$ cat config.mk
export PLATFORM = ihp-sg13g2
export DESIGN_NAME = float_to_int_seq
export DESIGN_NICKNAME = d
export VERILOG_FILES = /design/src/rtl/float_to_int_seq.sv
export SDC_FILE = /design/constraint.sdc
export NUM_CORES = 1
export LEC_CHECK = 0
export BUFFER_PORTS_ARGS = -buffer_cell sg13g2_buf_2
export CORE_ASPECT_RATIO = 0.9
export CORE_MARGIN = 25
export CORE_UTILIZATION = 55
export DETAILED_ROUTE_END_ITERATION = 10
export PLACE_DENSITY = 0.77
export SETUP_SLACK_MARGIN = 0.2
export SLEW_MARGIN = 20
export SYNTH_ARGS = -nofsm -noshare
export SYNTH_HDL_FRONTEND = slang
export SYNTH_SLANG_ARGS = --single-unit
$ cat constraint.sdc
create_clock -name clk -period 2.3 [get_ports clk]
set_clock_uncertainty 0.15 [all_clocks]
set_input_delay 0.345 -clock clk [delete_from_list [all_inputs] [get_ports clk]]
set_output_delay 0.345 -clock clk [all_outputs]
set_load 0.01 [all_outputs]
$ cat src/rtl/float_to_int_seq.sv
// Sequential IEEE-754 single to int32 converter: truncates toward zero,
// shifting the mantissa one bit per clock and saturating on overflow or Inf/NaN.
module float_to_int_seq (
  input  logic        clk,
  input  logic        reset,
  input  logic        start,
  input  logic [31:0] a,
  output logic        busy,
  output logic        done,
  output logic [31:0] y,
  output logic        overflow
);

  typedef enum logic [1:0] {IDLE, SHIFT, DONE} state_t;

  state_t      state;
  state_t      state_next;

  logic        sign;
  logic        shift_left;
  logic [31:0] mag;
  logic [4:0]  cnt;
  logic        special;
  logic [31:0] special_y;
  logic        special_ovf;

  logic [7:0]  exp_a;
  logic [7:0]  exp_diff;
  logic [31:0] d_mag;
  logic [4:0]  d_cnt;
  logic        d_left;
  logic        d_special;
  logic [31:0] d_special_y;
  logic        d_special_ovf;

  assign exp_a = a[30:23];

  // Classify the operand; biased exponent 150 means the mantissa is already an integer.
  always_comb begin
    d_mag         = {8'd0, 1'b1, a[22:0]};
    d_cnt         = 5'd0;
    d_left        = 1'b0;
    d_special     = 1'b0;
    d_special_y   = 32'd0;
    d_special_ovf = 1'b0;
    exp_diff      = 8'd0;
    if (exp_a == 8'd255) begin
      d_special     = 1'b1;
      d_special_ovf = 1'b1;
      d_special_y   = (a[31] && (a[22:0] == 23'd0)) ? 32'h8000_0000 : 32'h7FFF_FFFF;
    end else if (exp_a < 8'd127) begin
      d_special = 1'b1;
    end else if (exp_a >= 8'd158) begin
      d_special = 1'b1;
      if (a == 32'hCF00_0000) begin
        d_special_y = 32'h8000_0000;
      end else begin
        d_special_ovf = 1'b1;
        d_special_y   = a[31] ? 32'h8000_0000 : 32'h7FFF_FFFF;
      end
    end else if (exp_a <= 8'd149) begin
      exp_diff = 8'd150 - exp_a;
      d_cnt    = exp_diff[4:0];
    end else begin
      exp_diff = exp_a - 8'd150;
      d_cnt    = exp_diff[4:0];
      d_left   = 1'b1;
    end
  end

  always_ff @(posedge clk or posedge reset) begin
    if (reset) begin
      state <= IDLE;
    end else begin
      state <= state_next;
    end
  end

  always_comb begin
    state_next = state;
    case (state)
      IDLE:    if (start) state_next = SHIFT;
      SHIFT:   if (cnt == 5'd0) state_next = DONE;
      DONE:    state_next = IDLE;
      default: state_next = IDLE;
    endcase
  end

  always_ff @(posedge clk or posedge reset) begin
    if (reset) begin
      sign        <= 1'b0;
      shift_left  <= 1'b0;
      mag         <= 32'd0;
      cnt         <= 5'd0;
      special     <= 1'b0;
      special_y   <= 32'd0;
      special_ovf <= 1'b0;
      y           <= 32'd0;
      overflow    <= 1'b0;
    end else begin
      case (state)
        IDLE: begin
          if (start) begin
            sign        <= a[31];
            shift_left  <= d_left;
            mag         <= d_mag;
            cnt         <= d_cnt;
            special     <= d_special;
            special_y   <= d_special_y;
            special_ovf <= d_special_ovf;
          end
        end
        SHIFT: begin
          if (cnt != 5'd0) begin
            mag <= shift_left ? (mag << 1) : (mag >> 1);
            cnt <= cnt - 5'd1;
          end else if (special) begin
            y        <= special_y;
            overflow <= special_ovf;
          end else begin
            y        <= sign ? (~mag + 32'd1) : mag;
            overflow <= 1'b0;
          end
        end
        default: ;
      endcase
    end
  end

  assign busy = (state != IDLE);
  assign done = (state == DONE);

endmodule
==> impl_metrics.tcl, run 1 <==
set metrics [dict create \
    outcome "finished with violations" \
    failed_checks "fanout limit" \
    detail_route.wirelength_um 20200 \
    die_height_um 174 \
    syn-num-nets 699 \
    routed_wire_per_std_cell_um 26.8 \
    nWellTaps 0 \
    htree_num_levels 4 \
    synth_cell_type_count 34 \
    worst_path_maximum_fanout 8 \
    final_nets 790 \
    chipWidth_um 188 \
    crit_path_frequent_cell "sg13g2_nor4_1" \
    cts_hold_buf 0 \
    metal4_wirelength_um 1060 \
    worstHoldEndpoint "mag[0]$_DFFE_PP0P_" \
    yosysWarnings 1 \
    ctsLongestPathBuffers 2 \
    leakage_uw 0.445 \
    drv_fanout 1 \
    core-area_um2 16700 \
    dp_worst_setup_slack_ns 0.581 \
    rows 32 \
    slew_headroom_pct 83.7 \
    crit_slowest_cell "sg13g2_nand3b_1" \
    final-setup-viol-count 0 \
    route.metal3.wl_um 9970 \
    numPlacedInstances 736 \
    detailed_place_hpwl_um 16200 \
    synth_cells 664 \
    grt_antenna_before_repair 0 \
    total_standard_cell_area_after_synthesis_um2 9460 \
    ir_drop_v 0.00690 \
    post_layout_nonfiller_instances 755 \
    totalNegativeSetupSlack_ns 0 \
    crit_arrival_ns 1.82 \
    grt_remaining_overflow 0 \
    max_cap_violations 0 \
    cts_tree "built" \
    cts_sinks 78 \
    power.density_nw_per_um2 607 \
    period_minus_slack_ns 1.75 \
    synth-seq-area-share_pct 40.4 \
    grt_start_max_net_pins 17 \
    areaGrowthSynthToFinish_pct 9.38 \
    period_utilisation_layout_pct 76.2 \
    gp_congestion 0.510 \
    ff2ff_setup_slack_ns 0.55 \
    drt-vias-per-instance 6.77 \
    worst_skew_pair.late_latency_ns 0.34 \
    timing.final.ws_setup_ns 0.547 \
    tritoncts.num_buffers 17 \
    regToRegEndpoint "y[17]$_DFFE_PP0P_" \
    crit_path_start_kind "register" \
    num_antenna_cells 0 \
    rsz_0062_raised_after_global_routing "no" \
    slowest_delay_ns 0.42 \
    timing_worst_slew_pin_value_ns 0.410 \
    effective_utilization_at_floorplan_pct 56.8 \
    post_synth.cell_area_avg_um2 14.3 \
    worstHoldStart "a[0]" \
    grt_pass1_wl_um 32100 \
    post_cts_resize_count 0 \
    clk_pin_slew_ns 0.04 \
    timing.reg2reg.worst_path_depth 5 \
    dieArea_um2 32800 \
    flip_flop_and_latch_count_after_synthesis 78 \
    routedLengthmetal2_um 9190 \
    globalRouteTotalUtil_pct 8.24 \
    first_global_vias 4968 \
    critical_path_required_ns 2.37 \
    antenna_violating_nets_post_route 0 \
    hold_path_class "input port to register" \
    cts_root_buffer "sg13g2_buf_4" \
    min_delay_path_depth 3 \
    remaining_drc_errors 0 \
    io-pin-count 70 \
    setup.worst_path.class "register to register" \
    place.port_buffers 69 \
    vias 5108 \
    hold_viol_final 0 \
    final_max_slew_viol_count 0 \
    final_util_pct 62.1 \
    drt-initial-drc-count 283 \
    worst_setup_path_end_kind "register" \
    firstDrtPassIters 5 \
    critical_path.cell_chain "nor4_1, nand3b_1, buf_1, nor4_1, a21o_1" \
    fmax_mhz 571 \
    final_layout_size_suffix_gt1_share_pct 12.5 \
    postCtsSetupRepairBufs 0 \
    launching_point_of_the_worst_reg2reg_path "cnt[1]$_DFFE_PP0P_" \
]
## per-stage QoR
stage / total power [uW] / instance area [um^2] / hold slack, ns
final: 6290 / 10400 / 0.0740
after global routing: 6690 / 10400 / 0.0583
after CTS: 6280 / 10400 / 0.0567
after detailed placement: 5380 / 9950 / 0.129
after global placement: 5290 / 9950 / 0.125
after floorplan: 4720 / 9460 / 0.113
## cell usage in the layout (no fill, tap or decap), types with 14 or more instances in the layout
cell,count
sg13g2_buf_1,74
sg13g2_nand2_1,79
sg13g2_nor3_1,16
sg13g2_nand3_1,28
sg13g2_buf_2,69
sg13g2_a21oi_1,78
sg13g2_nor2_1,26
sg13g2_buf_8,16
sg13g2_inv_1,27
sg13g2_o21ai_1,80
sg13g2_nor4_1,18
sg13g2_nand2b_1,32
sg13g2_dfrbpq_1,78
sg13g2_mux2_1,14
sg13g2_a21o_1,14
## cell type report
type	count	area, um^2
flip-flops and latches	78	3820
clock inverters	2	10.9
repair buffers	143	1160
multi-input cells	490	4830
clock buffers	17	392
inverters	25	136
fillers	889	6310
## cell families after synthesis
| group | share of synthesized area, % |
|---|---|
| AO/OA/AOI/OAI | 18.6 |
| XOR/XNOR | 1.99 |
| buffers and inverters | 8.61 |
| flip-flops | 40.4 |
| multiplexers | 2.68 |
| AND/OR/NAND/NOR | 27.8 |
## state kept, by name, summed over array words and instances (netlist names)
signal,count
y,32
state,2
sign,1
special,1
cnt,5
special_y,2
mag,32
shift_left,1
special_ovf,1
overflow,1
## worst max path at each step
stage                    startpoint                  to
4_1_cts          cnt[0]$_DFFE_PP0P_   y[17]$_DFFE_PP0P_
3_3_place_gp    mag[14]$_DFFE_PP0P_   y[19]$_DFFE_PP0P_
5_1_grt        state[0]$_DFFE_PP0P_   y[19]$_DFFE_PP0P_
3_5_place_dp     cnt[0]$_DFFE_PP0P_   y[17]$_DFFE_PP0P_
6_report         cnt[1]$_DFFE_PP0P_   y[17]$_DFFE_PP0P_
2_1_floorplan                 reset  cnt[0]$_DFFE_PP0P_
## Yosys cell counts
library cell / n / share of area [%]
sg13g2_buf_4: 4 / 0.61
sg13g2_nor4_2: 5 / 1.2
sg13g2_xor2_1: 6 / 0.92
sg13g2_nor4_1: 18 / 2.1
sg13g2_and3_1: 7 / 0.94
sg13g2_buf_16: 2 / 0.96
sg13g2_nand3b_1: 9 / 1.2
sg13g2_and4_1: 5 / 0.77
sg13g2_nor3_1: 16 / 1.5
sg13g2_or3_2: 1 / 0.15
sg13g2_inv_1: 25 / 1.4
sg13g2_nor2_2: 1 / 0.12
sg13g2_buf_8: 2 / 0.50
sg13g2_nand3_1: 28 / 2.7
sg13g2_nor2b_1: 9 / 0.86
sg13g2_nor2_1: 26 / 2.0
sg13g2_nand2_1: 79 / 6.1
sg13g2_or2_1: 10 / 0.96
sg13g2_a21oi_1: 78 / 7.5
sg13g2_nand2b_1: 32 / 3.1
sg13g2_or4_1: 10 / 1.5
sg13g2_mux2_1: 14 / 2.7
sg13g2_or3_1: 6 / 0.81
sg13g2_buf_2: 14 / 1.3
sg13g2_o21ai_1: 80 / 7.7
sg13g2_nand4_1: 9 / 1.0
sg13g2_a22oi_1: 8 / 0.92
sg13g2_nor3_2: 1 / 0.17
sg13g2_dfrbpq_1: 78 / 40
sg13g2_a221oi_1: 4 / 0.61
sg13g2_a21o_1: 14 / 1.9
sg13g2_xnor2_1: 7 / 1.1
sg13g2_buf_1: 49 / 3.8
sg13g2_and2_1: 7 / 0.67
## power breakdown
group          internal [uW]  switching (uW)
clock network            527             361
registers               2620             383
logic                    935            1450
## per-layer routing
metal	share of wire [%]	up-vias	GRT usage, %
Metal3	49	229	14.4
Metal5	0.040	-	0
Metal4	5.2	6	0.388
Metal2	45	2329	18.6
Metal1	-	2544	-
## critical path, delay by kind of cell (launching register included)
kind | cells | cell delay [ns]
buffers and inverters | 1 | 0.22
and+or+nand+nor | 3 | 0.95
AOI/OAI and AO/OA | 1 | 0.11
DFF | 1 | 0.21
Note: power is estimated with default switching activity, not from simulation.
==> run 2, diff against run 1 <==
--- a/config.mk
+++ b/config.mk
@@ -5,12 +5,13 @@
 export SDC_FILE = /design/constraint.sdc
 export NUM_CORES = 1
 export LEC_CHECK = 0
+export ABC_AREA = 1
 export BUFFER_PORTS_ARGS = -buffer_cell sg13g2_buf_2
 export CORE_ASPECT_RATIO = 0.9
 export CORE_MARGIN = 25
 export CORE_UTILIZATION = 55
 export DETAILED_ROUTE_END_ITERATION = 10
-export PLACE_DENSITY = 0.77
+export PLACE_DENSITY = 0.78
 export SETUP_SLACK_MARGIN = 0.2
 export SLEW_MARGIN = 20
 export SYNTH_ARGS = -nofsm -noshare
==> constraint.sdc (replaced) <==
create_clock -name clk -period 1.8 [get_ports clk]
set_clock_uncertainty 0.15 [all_clocks]
set_input_delay 0.27 -clock clk [delete_from_list [all_inputs] [get_ports clk]]
set_output_delay 0.27 -clock clk [all_outputs]
set_load 0.01 [all_outputs]
==> run 2 against run 1 <==
Net effect:
- critical path type unchanged
- non-clock buffer count up 28
- largest power group unchanged
- critical path depth up 9
- fmax down 8.9%
- worst hold slack worse by 0.056 ns
- the flow finishes with violations (fanout limit, setup timing)
==> impl_metrics.tcl, run 2 <==
set metrics [dict create \
    place.port_buffers 69 \
    final_max_slew_viol_count 0 \
    synth_commonest_cells "sg13g2_inv_1 (92), sg13g2_nand2_1 (84), sg13g2_dfrbpq_1 (78)" \
    detail_route.wirelength_um 19600 \
    globalRouteTotalUtil_pct 8.57 \
    crit_path_start_kind "register" \
    slowest_delay_ns 0.19 \
    gp_congestion 0.534 \
    areaGrowthSynthToFinish_pct 21.0 \
    power.density_nw_per_um2 828 \
    flip_flop_and_latch_count_after_synthesis 78 \
    worst_path_maximum_fanout 3 \
    htree_num_levels 4 \
    n_fill_cell 763 \
    synth-seq-area-share_pct 45.5 \
    final-setup-viol-count 12 \
    crit_slowest_cell "sg13g2_dfrbpq_2" \
    syn-num-nets 655 \
    synth_area_leader_cell "sg13g2_dfrbpq_1" \
    firstDrtPassIters 5 \
    vias 4949 \
    die_height_um 167 \
    chipWidth_um 180 \
    yosys.area.top_type_share_pct 45.5 \
    yosysWarnings 1 \
    max_cap_violations 0 \
    outcome "finished with violations" \
    routed_wire_per_std_cell_um 24.9 \
    detailed_place_hpwl_um 15200 \
    worst_skew_pair.late_latency_ns 0.34 \
    fmax_mhz 520 \
    slew_headroom_pct 90.7 \
    critical_path_required_ns 1.87 \
    leakage_uw 0.337 \
    numPlacedInstances 742 \
    drt-vias-per-instance 6.29 \
    final_nets 809 \
    grt_pass1_wl_um 30600 \
    grt_antenna_before_repair 0 \
    post_layout_nonfiller_instances 787 \
    top_regs "mag: 32 flops, y: 32 flops, cnt: 5 flops" \
    timing_worst_slew_pin_value_ns 0.234 \
    synth_cells 620 \
    total_standard_cell_area_after_synthesis_um2 8400 \
    sequential_cell_area_um2 3820 \
    multiInputGateArea_um2 3820 \
    ctsLongestPathBuffers 2 \
    tritoncts.num_buffers 17 \
    effective_utilization_at_floorplan_pct 57.1 \
    top_count_cell_post_synth "sg13g2_inv_1" \
    num_antenna_cells 0 \
    rsz_0062_raised_after_global_routing "yes" \
    grt_remaining_overflow 0 \
    remaining_drc_errors 0 \
    mostFrequentLayoutCells "sg13g2_inv_1 (91), sg13g2_buf_1 (91), sg13g2_buf_2 (85), sg13g2_nand2_1 (78), sg13g2_dfrbpq_1 (77)" \
    io-pin-count 70 \
    first_global_vias 4729 \
    antenna_violating_nets_post_route 0 \
    dominantRegCellSynth "sg13g2_dfrbpq_1" \
    post_synth.cell_area_avg_um2 13.5 \
    cts_tree "built" \
    grt_start_max_net_pins 17 \
    final_layout_size_suffix_gt1_share_pct 18.3 \
    setup.worst_path.class "register to register" \
    cts_root_buffer "sg13g2_buf_4" \
    hold_viol_final 0 \
    crit_arrival_ns 1.99 \
    core-area_um2 14700 \
    clk_pin_slew_ns 0.03 \
    critical_path.cell_chain "nor2_2, nand4_1, nor3_2, nand4_1, nor3_2, nand3_1, buf_4, nor2_2, buf_8, inv_4, o21ai_1, a21oi_1, o21ai_1, a21oi_2" \
    nWellTaps 0 \
    rows 30 \
    dieArea_um2 30100 \
    period_minus_slack_ns 1.92 \
    cts_sinks 78 \
    ir_drop_v 0.00788 \
    hold_path_class "input port to register" \
    period_utilisation_layout_pct 107 \
    final_util_pct 69.1 \
    drt-initial-drc-count 429 \
    synthTopCellsByArea "sg13g2_dfrbpq_1 (46%), sg13g2_a21oi_1 (8.0%), sg13g2_nand2_1 (7.3%), sg13g2_o21ai_1 (7.1%), sg13g2_inv_1 (6.0%)" \
    drv_fanout 1 \
    finalInstanceArea_um2 10200 \
    failed_checks "fanout limit, setup timing" \
    synth_cell_type_count 29 \
    placed_cell_area_um2 9410 \
    timing.final.ws_setup_ns -0.123 \
    worst_setup_path_end_kind "register" \
    p_total_uw 8410 \
    dp_worst_setup_slack_ns -0.0668 \
]
[run 2: what timing repair did]
item,4_1_cts,5_1_grt
pin swaps,5,10
setup endpoints to repair,28,50
hold buffers,4,0
resized for setup,8,25
setup buffers,3,6
hold endpoints to repair,5,0
[run 2: cells by family after synthesis]
family                 Yosys count  share of synthesized area (%)
AO/OA/AOI/OAI                  187                           21.3
buffers and inverters          132                           10.0
AND/OR/NAND/NOR                218                           22.3
XOR/XNOR                         4                          0.692
flip-flops                      78                           45.5
multiplexers                     1                          0.216
[run 2: final timing paths]
check,from,endpoint,slack (ns),depth (start not counted)
min in group asynchronous,reset,y[30]$_DFFE_PP0P_,0.37,3
hold reg to reg,y[24]$_DFFE_PP0P_,y[24]$_DFFE_PP0P_,0.15,2
max in group asynchronous,reset,mag[5]$_DFFE_PP0P_,0.59,5
setup / recovery,mag[1]$_DFFE_PP0P_,y[23]$_DFFE_PP0P_,-0.12,14
setup reg to reg,mag[1]$_DFFE_PP0P_,y[23]$_DFFE_PP0P_,-0.12,14
hold / removal,a[8],mag[8]$_DFFE_PP0P_,0.02,3
[run 2: metrics by stage]
stage          setup TNS (ns)  hold WS [ns]
2_1_floorplan           -1.06         0.118
3_3_place_gp                0         0.129
3_5_place_dp          -0.0786         0.139
4_1_cts                -0.116       0.00504
5_1_grt                 -2.99        0.0115
6_report               -0.743        0.0181
[run 2: layout make-up]
cell class,instances,area share (%)
Clock buffer,30,4.79
Clock inverter,2,0.107
Inverter,96,5.30
Multi-Input combinational cell,410,37.6
Sequential cell,78,37.6
Timing Repair Buffer,171,14.6
[run 2: worst max-delay path: cells and delay by family, from the launching register on]
kind	cells	cell delay, ns
and+or+nand+nor	7	0.83
AOI/OAI and AO/OA	4	0.39
buffers and inverters	3	0.24
DFF	1	0.19
[run 2: report_power, final]
group / switching [uW] / internal (uW)
combinational: 1990 / 1240
sequential: 409 / 3530
clock: 488 / 755
total: 2880 / 5530
[run 2: routing by layer]
metal / GRT usage, % / routed length (um)
Metal4: 0.352 / 1080
Metal2: 22.1 / 10400
Metal3: 12.9 / 8120
Metal5: 0 / 13
==> run 3, diff against run 2 <==
--- a/config.mk
+++ b/config.mk
@@ -7,12 +7,12 @@
 export LEC_CHECK = 0
 export ABC_AREA = 1
 export BUFFER_PORTS_ARGS = -buffer_cell sg13g2_buf_2
-export CORE_ASPECT_RATIO = 0.9
 export CORE_MARGIN = 25
 export CORE_UTILIZATION = 55
 export DETAILED_ROUTE_END_ITERATION = 10
 export PLACE_DENSITY = 0.78
 export SETUP_SLACK_MARGIN = 0.2
+export SKIP_CTS_REPAIR_TIMING = 1
 export SLEW_MARGIN = 20
 export SYNTH_ARGS = -nofsm -noshare
 export SYNTH_HDL_FRONTEND = slang
==> run 3 against run 2 <==
Net effect:
- the run still ends with fanout limit, setup timing unresolved
- clock-buffer cell count did not move
- design area is the same
- die area is essentially flat
- worst setup slack gained 0.024 ns
- critical path depth is 2 lower
- sequential share of layout area is essentially flat
- core utilization fell by 0.78 points
- via count rose by 0.81%
- global-route usage decreased by 0.19 points
- clock power about the same
- critical endpoint is now y[29]$_DFFE_PP0P_
- fmax up 1.2%
- worst hold slack got worse by 0.0034 ns
==> impl_metrics.tcl, run 3 (same netlist as run 2, synthesis figures left out) <==
set metrics [dict create \
    firstDrtPassIters 5 \
    cts_tree "built" \
    detail_route.wirelength_um 19400 \
    slew_headroom_pct 90.7 \
    final_nets 813 \
    tritoncts.num_buffers 17 \
    timing.final.ws_setup_ns -0.0993 \
    failed_checks "fanout limit, setup timing" \
    clk_pin_slew_ns 0.03 \
    die_height_um 174 \
    ctsLongestPathBuffers 2 \
    crit_path_frequent_cell "sg13g2_nand3_1" \
    setup.worst_path.class "register to register" \
    effective_utilization_at_floorplan_pct 56.5 \
    crit_path_start_kind "register" \
    globalRouteTotalUtil_pct 8.39 \
    num_antenna_cells 0 \
    areaGrowthSynthToFinish_pct 21.0 \
    rows 32 \
    final_max_slew_viol_count 0 \
    ir_drop_v 0.0125 \
    grt_start_max_net_pins 17 \
    critical_path.cell_chain "nor2_2, nand4_1, nor3_2, nand4_1, nor3_2, nand3_1, buf_1, nor3_2, nand3_1, nand3_1, nand3_1, a21oi_1" \
    cts_sinks 78 \
    routed_wire_per_std_cell_um 24.6 \
    dp_worst_setup_slack_ns -0.0329 \
    critPathTopFamily "simple AND/OR/NAND/NOR gates" \
    chipWidth_um 174 \
    final_layout_size_suffix_gt1_share_pct 17.3 \
    outcome "finished with violations" \
    worst_path_maximum_fanout 4 \
    detailed_place_hpwl_um 15100 \
    period_utilisation_layout_pct 106 \
    finalInstanceArea_um2 10200 \
    crit_arrival_ns 1.96 \
    finalHoldWorstSlack_ns 0.0147 \
    antenna_violating_nets_post_route 0 \
    core-area_um2 14900 \
    io-pin-count 70 \
    rsz_0062_raised_after_global_routing "yes" \
    grt_remaining_overflow 0 \
    crit_slowest_cell "sg13g2_dfrbpq_2" \
    worst_skew_pair.late_latency_ns 0.34 \
    timing_worst_slew_pin_value_ns 0.233 \
    grt_pass1_wl_um 29800 \
    gp_congestion 0.515 \
    leakage_uw 0.345 \
    placed_cell_area_um2 9420 \
    drv_fanout 1 \
    fmax_mhz 527 \
    htree_num_levels 4 \
    mostFrequentLayoutCells "sg13g2_buf_1 (101), sg13g2_inv_1 (93), sg13g2_buf_2 (81), sg13g2_nand2_1 (80), sg13g2_dfrbpq_1 (76)" \
    cts_root_buffer "sg13g2_buf_4" \
    totalNegativeSetupSlack_ns -0.689 \
    dieArea_um2 30100 \
    worst_setup_path_end_kind "register" \
    first_global_vias 4781 \
    slowest_delay_ns 0.19 \
    hold_path_class "input port to register" \
    drt-initial-drc-count 408 \
    period_minus_slack_ns 1.90 \
    grt_antenna_before_repair 0 \
    power.density_nw_per_um2 827 \
    final_common_cell "sg13g2_buf_1" \
    place.port_buffers 69 \
    remaining_drc_errors 0 \
    final-setup-viol-count 11 \
    nWellTaps 0 \
    max_cap_violations 0 \
    cp.buffers_inverters 1 \
    critical_path_required_ns 1.86 \
    vias 4989 \
    top_regs "mag: 32 flops, y: 32 flops, cnt: 5 flops" \
    final_util_pct 68.4 \
    drt-vias-per-instance 6.31 \
    hold_viol_final 0 \
]
## run 3: cell count changes in the layout (fill, tap and decap cells not counted), sizes merged
cell | previous run | this run
dlygate4sd3 | 4 | 2
buf | 197 | 203
## run 3: per-layer routing
layer | GRT usage (%) | vias to the layer above | routed length, um
Metal2 | 20.6 | 2286 | 9340
Metal4 | 0.102 | 4 | 1080
Metal3 | 13.6 | 209 | 9020
Metal1 | - | 2490 | -
Metal5 | 0 | - | 13
## run 3: path summary, 6_finish.rpt
kind | startpoint | endpoint | slack, ns | depth (start not counted)
worst max-delay path | mag[1]$_DFFE_PP0P_ | y[29]$_DFFE_PP0P_ | -0.1 | 12
worst min-delay path | a[31] | sign$_DFFE_PP0P_ | 0.01 | 3
worst max register to register | mag[1]$_DFFE_PP0P_ | y[29]$_DFFE_PP0P_ | -0.1 | 12
worst min register to register | special_y[31]$_DFFE_PP0P_ | special_y[31]$_DFFE_PP0P_ | 0.14 | 2
max in group asynchronous | reset | y[1]$_DFFE_PP0P_ | 0.93 | 4
min in group asynchronous | reset | mag[6]$_DFFE_PP0P_ | 0.07 | 2
## run 3: worst register-to-register path, stage delays in order (launching register included)
cell	delay, ns
sg13g2_dfrbpq_2	0.19
sg13g2_nor2_2	0.08
sg13g2_nand4_1	0.14
sg13g2_nor3_2	0.12
sg13g2_nand4_1	0.17
sg13g2_nor3_2	0.12
sg13g2_nand3_1	0.16
sg13g2_buf_1	0.11
sg13g2_nor3_2	0.14
sg13g2_nand3_1	0.16
sg13g2_nand3_1	0.06
sg13g2_nand3_1	0.09
sg13g2_a21oi_1	0.08
## run 3: power by group
group / total (uW) / internal [uW] / switching [uW]
Clock: 1240 / 754 / 489
Combinational: 3260 / 1240 / 2020
Sequential: 3900 / 3530 / 374
## run 3: through the flow
| stage | power [uW] | std cells |
|---|---|---|
| finish | 8410 | 791 |
| global route | 8930 | 791 |
| CTS | 8300 | 778 |
| detailed placement | 7020 | 746 |
| global placement | 6890 | 746 |
| floorplan | 5870 | 620 |
## run 3: cell type report
type	count	area [um^2]
Fill cell	779	4700
Sequential cell	78	3820
Multi-Input combinational cell	410	3820
Timing Repair Buffer	175	1480
Inverter	96	535
Clock buffer	30	486
Clock inverter	2	10.9
